[src/rtl/gin_id_programmer.sv]
// Programs the ID registers of one row/column of GIN multicast controllers:
// consumes an ID stream and strobes each target in index order on a shared bus.
`ifndef XID_BITS
`define XID_BITS 8
`endif

module gin_id_strobe_cell (
  input  logic clk,
  input  logic rst,
  input  logic hit,
  output logic q
);
  always_ff @(posedge clk) begin
    if (!rst) q <= 1'b0;
    else      q <= hit;
  end
endmodule

module gin_id_programmer #(
  parameter int ID_SIZE     = `XID_BITS,
  parameter int NUM_TARGETS = 12,
  localparam int CNT_BITS   = $clog2(NUM_TARGETS)
) (
  input  logic                   clk,
  input  logic                   rst,
  input  logic                   start,
  input  logic                   abort,
  input  logic                   cfg_valid,
  input  logic [ID_SIZE-1:0]     cfg_data,
  output logic                   cfg_ready,
  output logic [NUM_TARGETS-1:0] set_id,
  output logic [ID_SIZE-1:0]     id_out,
  output logic                   busy,
  output logic                   done,
  output logic [CNT_BITS:0]      prog_count
);
  typedef enum logic [1:0] {IDLE, LOAD, DONE} state_t;

  localparam logic [CNT_BITS-1:0] LAST = CNT_BITS'(NUM_TARGETS - 1);
  localparam logic [CNT_BITS:0]   PMAX = (CNT_BITS+1)'(NUM_TARGETS);

  state_t              state, state_nxt;
  logic [CNT_BITS-1:0] cnt;
  logic                hs, fire, go;

  assign cfg_ready = (state == LOAD);
  assign busy      = (state != IDLE);
  assign done      = (state == DONE);
  assign hs        = cfg_valid && cfg_ready;
  // abort discards a coincident handshake
  assign fire      = hs && !abort;
  assign go        = (state == IDLE) && start;

  always_ff @(posedge clk) begin
    if (!rst) state <= IDLE;
    else      state <= state_nxt;
  end

  always_comb begin
    state_nxt = state;
    case (state)
      IDLE: if (start) state_nxt = LOAD;
      LOAD: begin
        if (abort)                     state_nxt = IDLE;
        else if (hs && cnt == LAST)    state_nxt = DONE;
      end
      DONE:    state_nxt = IDLE;
      default: state_nxt = IDLE;
    endcase
  end

  always_ff @(posedge clk) begin
    if (!rst) begin
      cnt        <= '0;
      id_out     <= '0;
      prog_count <= '0;
    end else begin
      if (go) begin
        cnt        <= '0;
        prog_count <= '0;
      end else if (state == LOAD && abort) begin
        cnt <= '0;
      end else if (fire) begin
        id_out <= cfg_data;
        if (prog_count < PMAX) prog_count <= prog_count + 1'b1;
        if (cnt != LAST)       cnt <= cnt + 1'b1;
      end
    end
  end

  // one registered strobe cell per target; hits are mutually exclusive on cnt
  for (genvar k = 0; k < NUM_TARGETS; k++) begin : g_tgt
    gin_id_strobe_cell u_cell (
      .clk (clk),
      .rst (rst),
      .hit (fire && (cnt == CNT_BITS'(k))),
      .q   (set_id[k])
    );
  end
endmodule
[config.mk]
export PLATFORM = ihp-sg13g2
export DESIGN_NAME = gin_id_programmer
export DESIGN_NICKNAME = d
export VERILOG_FILES = /design/src/rtl/gin_id_programmer.sv
export SDC_FILE = /design/constraint.sdc
export NUM_CORES = 1
export LEC_CHECK = 0
export BUFFER_PORTS_ARGS = -buffer_cell sg13g2_buf_2
export CAP_MARGIN = 10
export CORE_UTILIZATION = 52
export DETAILED_ROUTE_END_ITERATION = 8
export PLACE_DENSITY = 0.79
export RECOVER_POWER = 100
export SETUP_SLACK_MARGIN = 0.1
export SYNTH_ARGS = -nofsm -noshare
export SYNTH_HDL_FRONTEND = slang
export SYNTH_SLANG_ARGS = --single-unit
[constraint.sdc]
create_clock -name clk -period 1.2 [get_ports clk]
set_input_delay 0.24 -clock clk [delete_from_list [all_inputs] [get_ports clk]]
set_output_delay 0.24 -clock clk [all_outputs]
set_load 0.02 [all_outputs]
# --- Word level (Yosys, flattened, before mapping) ---
# Index checks and enable logic that the tools add are counted.
op_classes:
  n_reduce_logical: 27
  addsub: 2
  magnitude_cmp: 1
  muxes: 4
  n_bitwise: 3
  n_eq_ne: 16
ops:
  columns: ["cell", "n"]
  rows:
  - ["$logic_and 1x1->1", 17]
  - ["$eq 4x3->1 const B", 4]
  - ["$eq 4x4->1 const B", 4]
  - ["$eq 4x2->1 const B", 2]
  - ["$mux 2", 3]
  - ["$reduce_and 3->1", 2]
  - ["$add 5x1->5 const B", 1]
  - ["$lt 5x4->1 const B", 1]
  - ["$add 4x1->4 const B", 1]
  - ["$eq 4x1->1 const B", 1]
  - ["$logic_not 4->1", 1]
  - ["$ne 4x4->1 const B", 1]
  - ["$pmux 2 s2", 1]
  - ["$reduce_and 2->1", 2]
  - ["$ne 3x2->1 const B", 1]
  - ["$not 1->1", 3]
  - ["$reduce_or 3->1", 1]
  - ["$eq 2x1->1 const B", 1]
  - ["$eq 2x2->1 const B", 1]
  - ["$logic_not 2->1", 1]
  - ["$ne 2x2->1 const B", 1]
  - ["$reduce_bool 2->1", 1]
  - ["$reduce_or 2->1", 1]
  - ["$logic_not 1->1", 1]
word_totals:
  register_bits: 31
  word_cells: 69
  out_inout_bits: 28
  input_bits: 13

# --- Depth between registers and ports, before layout ---
logic_depth:
  word_depth: 6
  mapped_depth: 6
  depth_no_buf: 4

# --- Cells and area by module ---
# Synthesis repeated with hierarchy kept, for this count alone.
unflattened:
  hier_cells: 154
  area_unflattened_um2: 2592.8
modules_own_cells:
  columns: ["mod", "seq_area_each_um2", "cells_each", "n_inst", "area_each_um2"]
  rows:
  - ["gin_id_programmer", 930.8, 118, 1, 1809.0]
  - ["gin_id_strobe_cell", 49.0, 3, 12, 65.3]

# --- Worst setup path after synthesis ---
# Ideal clock, no wire load.
synth_path:
  path_kind: "register to register"
  start: "reg state[0]"
  end: "reg id_out[4]"
  period_less_slack_ns: 1.073
  n_path_buf: 2
  path_slack_ns: 0.127
  t_required_ns: 1.083
  setup_time_ns: 0.117
  stages_incl_launch_ff: 7
  arrival_time_ns: 0.955
  path_cell_list: "dfrbpq_1 nor2b_2 and2_1 buf_8 buf_16 mux2_2 and2_1"
synth_via:
  elab_chain_len: 4
  elab_cells_between_ends: 9
  classes_between: "eq/ne (1); bitwise (2); reduce/logical (6)"
synth_lines:
  columns: ["element", "line", "rtl"]
  rows:
  - ["start, declared", "42", "state_t state, state_nxt;"]
  - ["start signal, assigned", "56", "else state <= state_nxt;"]
  - ["$eq 2x1->1 (*)", "46", "assign cfg_ready = (state == LOAD);"]
  - ["named net cfg_ready", "30", "output logic cfg_ready,"]
  - ["$logic_and 1x1->1 (on tied branches)", "49, 81", null]
  - ["$logic_and 1x1->1 or $not 1->1 (tied branches)", null, null]
  - ["$reduce_and 3->1 (no line) (*)", null, null]
  - ["end signal, assigned", "84", "id_out <= cfg_data;"]
  - ["end, declared", "32", "output logic [ID_SIZE-1:0] id_out,"]
# The timed path passes the listed nets; every way through them passes the cells marked *.
# A chain may end at the register's enable or synchronous reset.

# --- Worst setup path after layout ---
layout_path:
  start: "reg state[0]"
  end: "reg id_out[7]"
layout_via:
  elab_chain_len: 4
  elab_cells_between_ends: 9
  classes_between: "eq/ne (1); bitwise (2); reduce/logical (6)"
layout_lines:
  columns: ["element", "line"]
  rows:
  - ["$eq 2x1->1 or $logic_not 2->1 (tied branches)", "46, 81, 52"]
  - ["$logic_and 1x1->1 (on tied branches)", "49, 52, 81"]
  - ["$logic_and 1x1->1 or $not 1->1 (tied branches)", null]
  - ["$reduce_and 3->1 (no line) (*)", null]
# Mark *: on every way between the ends. The rest lies on a longest branch, timed or not.

==> results.sh <==
export IMPL_outcome="complete, no violations"
export IMPL_ys_flop_type="dfrbpq_1"
export IMPL_rows=18
export IMPL_sw_frac_of_total_pct=13.99
export IMPL_grt_max_degree=9
export IMPL_clock_latency_ns=0.21
export IMPL_vias=994
export IMPL_ctsRootBufferMaster="buf_4"
export IMPL_cp_end_kind="flip-flop"
export IMPL_p_seq_share_pct=70.5
export IMPL_antenna_cells=0
export IMPL_post_drt_via_cell_ratio=4.802
export IMPL_ys_warn_count=1
export IMPL_drv_fanout=0
export IMPL_cp_arrival_ns=1.18
export IMPL_intPower_mw=1.724
export IMPL_tightest_slew_ns=0.2685
export IMPL_pin_count=41
export IMPL_maxSlewViolCount=0
export IMPL_wl_mm=4.107
export IMPL_cts_tree="built"
export IMPL_max_freq_mhz=927.7
export IMPL_p_sw_mw=0.2805
export IMPL_overflow=0
export IMPL_multi_input_area_um2=851.0
export IMPL_die_area_mm2=0.01111
export IMPL_grt_usage_pct=5.467
export IMPL_die_y_um=105.4
export IMPL_clock_sinks=31
export IMPL_drc=0
export IMPL_p_leak_nw=113.1
export IMPL_seq_area_mm2=0.001519
export IMPL_fin_area_mm2=0.003144
export IMPL_netlist_instances=134
export IMPL_dp_final_hpwl_mm=3.172
export IMPL_portBuffers=40
export IMPL_slew_headroom_pct=89.29
export IMPL_place_area_mm2=0.003035
export IMPL_antenna_found_initial=0
export IMPL_syn_area_mm2=0.002576
export IMPL_cp_start_kind="flip-flop"
export IMPL_finalCriticalPeriod_ns=1.078
export IMPL_vdd_drop_max_v=0.004368
export IMPL_finalCritPeriodShare_pct=89.83
export IMPL_drive_above_1_share_pct=16.43
export IMPL_synthDistinctLibCells=29
export IMPL_core_area_mm2=0.004768
export IMPL_nWellTaps=0
export IMPL_grt_pass1_wl_mm=6.292
export IMPL_firstDrtPassIters=4
export IMPL_synth_seq_area_share_pct=58.94
export IMPL_finClkSkew_ns=0.003356
export IMPL_ys_ff_latch=31
export IMPL_comb_power_share_pct=4.4
export IMPL_die_w_um=105.4
export IMPL_path_max_fanout=8
export IMPL_syn_area_per_cell_um2=19.23
export IMPL_area_delta_synth_final_pct=22.04
export IMPL_rsz0062_at_grt="no"
export IMPL_powerDensity_mw_per_mm2=637.5
export IMPL_fillerInstances=255
export IMPL_nets=221
export IMPL_clock_path_buffers=2
export IMPL_cap_violations=0
export IMPL_antenna_left=0
export IMPL_routedWlPerCell_um=19.84
export IMPL_numCtsBuffers=9
export IMPL_required_ns=1.30
export IMPL_path_class="reg -> reg"
export IMPL_min_path_type="in -> reg"
export IMPL_first_iter_violations=50
export IMPL_start_util_pct=54.03
export IMPL_cts_htree_levels=3
export IMPL_gp_congestion=0.5285
export IMPL_path_clk_slew_ns=0.04
export IMPL_clkPwrFrac_pct=25.0
export IMPL_fin_tns_setup_ns=0
export IMPL_setup_viol=0
export IMPL_hold_violations=0
export IMPL_grt_pass1_vias=1007
through the flow:
stage,hold WS (ns),setup WS [ns],cells,power (mW),utilization [%]
2_1_floorplan,0.3117,0.1274,164,1.489,-
3_3_place_gp,0.2628,0.1250,194,1.513,63.66
3_5_place_dp,0.2680,0.1123,194,1.516,63.66
4_1_cts,0.2081,0.1084,204,2.017,66.51
5_1_grt,0.2142,0.07685,207,2.068,65.94
6_report,0.2277,0.1221,207,2.004,65.94
flip-flops by register name, indices dropped and copies added (netlist names):
name / cells
cnt: 4
prog_count: 5
g_tgt.u_cell.q: 12
state: 2
id_out: 8
Yosys cell counts (2+ instances only):
master	number	area, µm²
a21oi_1	5	45.36
and2_1	10	90.72
buf_1	13	94.35
dfrbpq_1	31	1519
inv_1	5	27.22
mux2_2	8	159.7
nand2_1	6	43.55
nand2b_1	4	36.29
nand3_1	3	27.22
nand3b_1	4	50.80
nand4_1	2	21.77
nor2_1	19	137.9
nor2b_1	3	27.22
nor2b_2	2	25.40
nor3_1	2	18.14
nor4_1	3	32.66
xor2_1	2	29.03
power groups by stage:
stage,sequential [mW],clock (mW),combinational (mW)
2_1_floorplan,1.43,0,0.0577
3_3_place_gp,1.43,0,0.0846
3_5_place_dp,1.43,0,0.0871
6_report,1.41,0.502,0.0889
5_1_grt,1.41,0.556,0.0981
4_1_cts,1.41,0.517,0.0874
worst paths after layout:
check,start,end,slack [ns],cells past startpoint
setup / recovery,state[0],id_out[7],0.12,5
hold / removal,cfg_valid,state[1],0.23,3
setup reg to reg,state[0],id_out[7],0.12,5
hold reg to reg,cnt[0],g_tgt[8].u_cell.q,0.28,1
cell families (layout without fill, tap and decap cells):
| family | after synthesis | count (layout) | share of synthesized area [%] |
|---|---|---|---|
| and+or+nand+nor | 62 | 62 | 21.83 |
| DFF | 31 | 31 | 58.94 |
| buffers and inverters | 21 | 64 | 7.746 |
| muxes | 9 | 9 | 6.901 |
| AOI/OAI and AO/OA | 7 | 7 | 2.606 |
| xor gates and xnor gates | 3 | 3 | 1.690 |
| other | 1 | 31 | 0.2817 |
worst max-delay path, stage by stage, from the launching register on:
cell and delay (ns):
dfrbpq_1 0.23, nor2b_2 0.20, and2_1 0.14, buf_4 0.13, mux2_2 0.19, and2_1 0.08
area by class of cell:
| class | instances | area share (%) |
|---|---|---|
| Tie cell | 31 | 7.155 |
| Multi-Input combinational cell | 81 | 27.06 |
| Clock inverter | 1 | 0.1731 |
| Inverter | 5 | 0.8655 |
| Clock buffer | 9 | 4.155 |
| Sequential cell | 31 | 48.30 |
| Timing Repair Buffer | 49 | 12.29 |
repair_timing:
| item | in CTS | in global routing |
|---|---|---|
| setup buffers | 0 | 3 |
| endpoints found under the setup margin | 0 | 17 |
| resized for setup | 0 | 2 |
| hold buffers | 0 | 0 |
routing by layer:
layer	wire [µm]	vias to the layer above	track usage, %
Metal2	2496	416	15.41
Metal4	26	0	0
Metal5	0	-	0
Metal3	1583	12	7.483
Metal1	-	566	-
layout by cell type (no fill, tap or decap), types with 5 or more instances in the layout:
cell type  instances
buf_2             13
buf_4             10
dfrbpq_1          31
mux2_2             8
and2_1            10
tiehi             31
inv_1              6
buf_1             35
a21oi_1            5
nand2_1            6
nor2_1            19
Power figures use the tool's default switching activity.
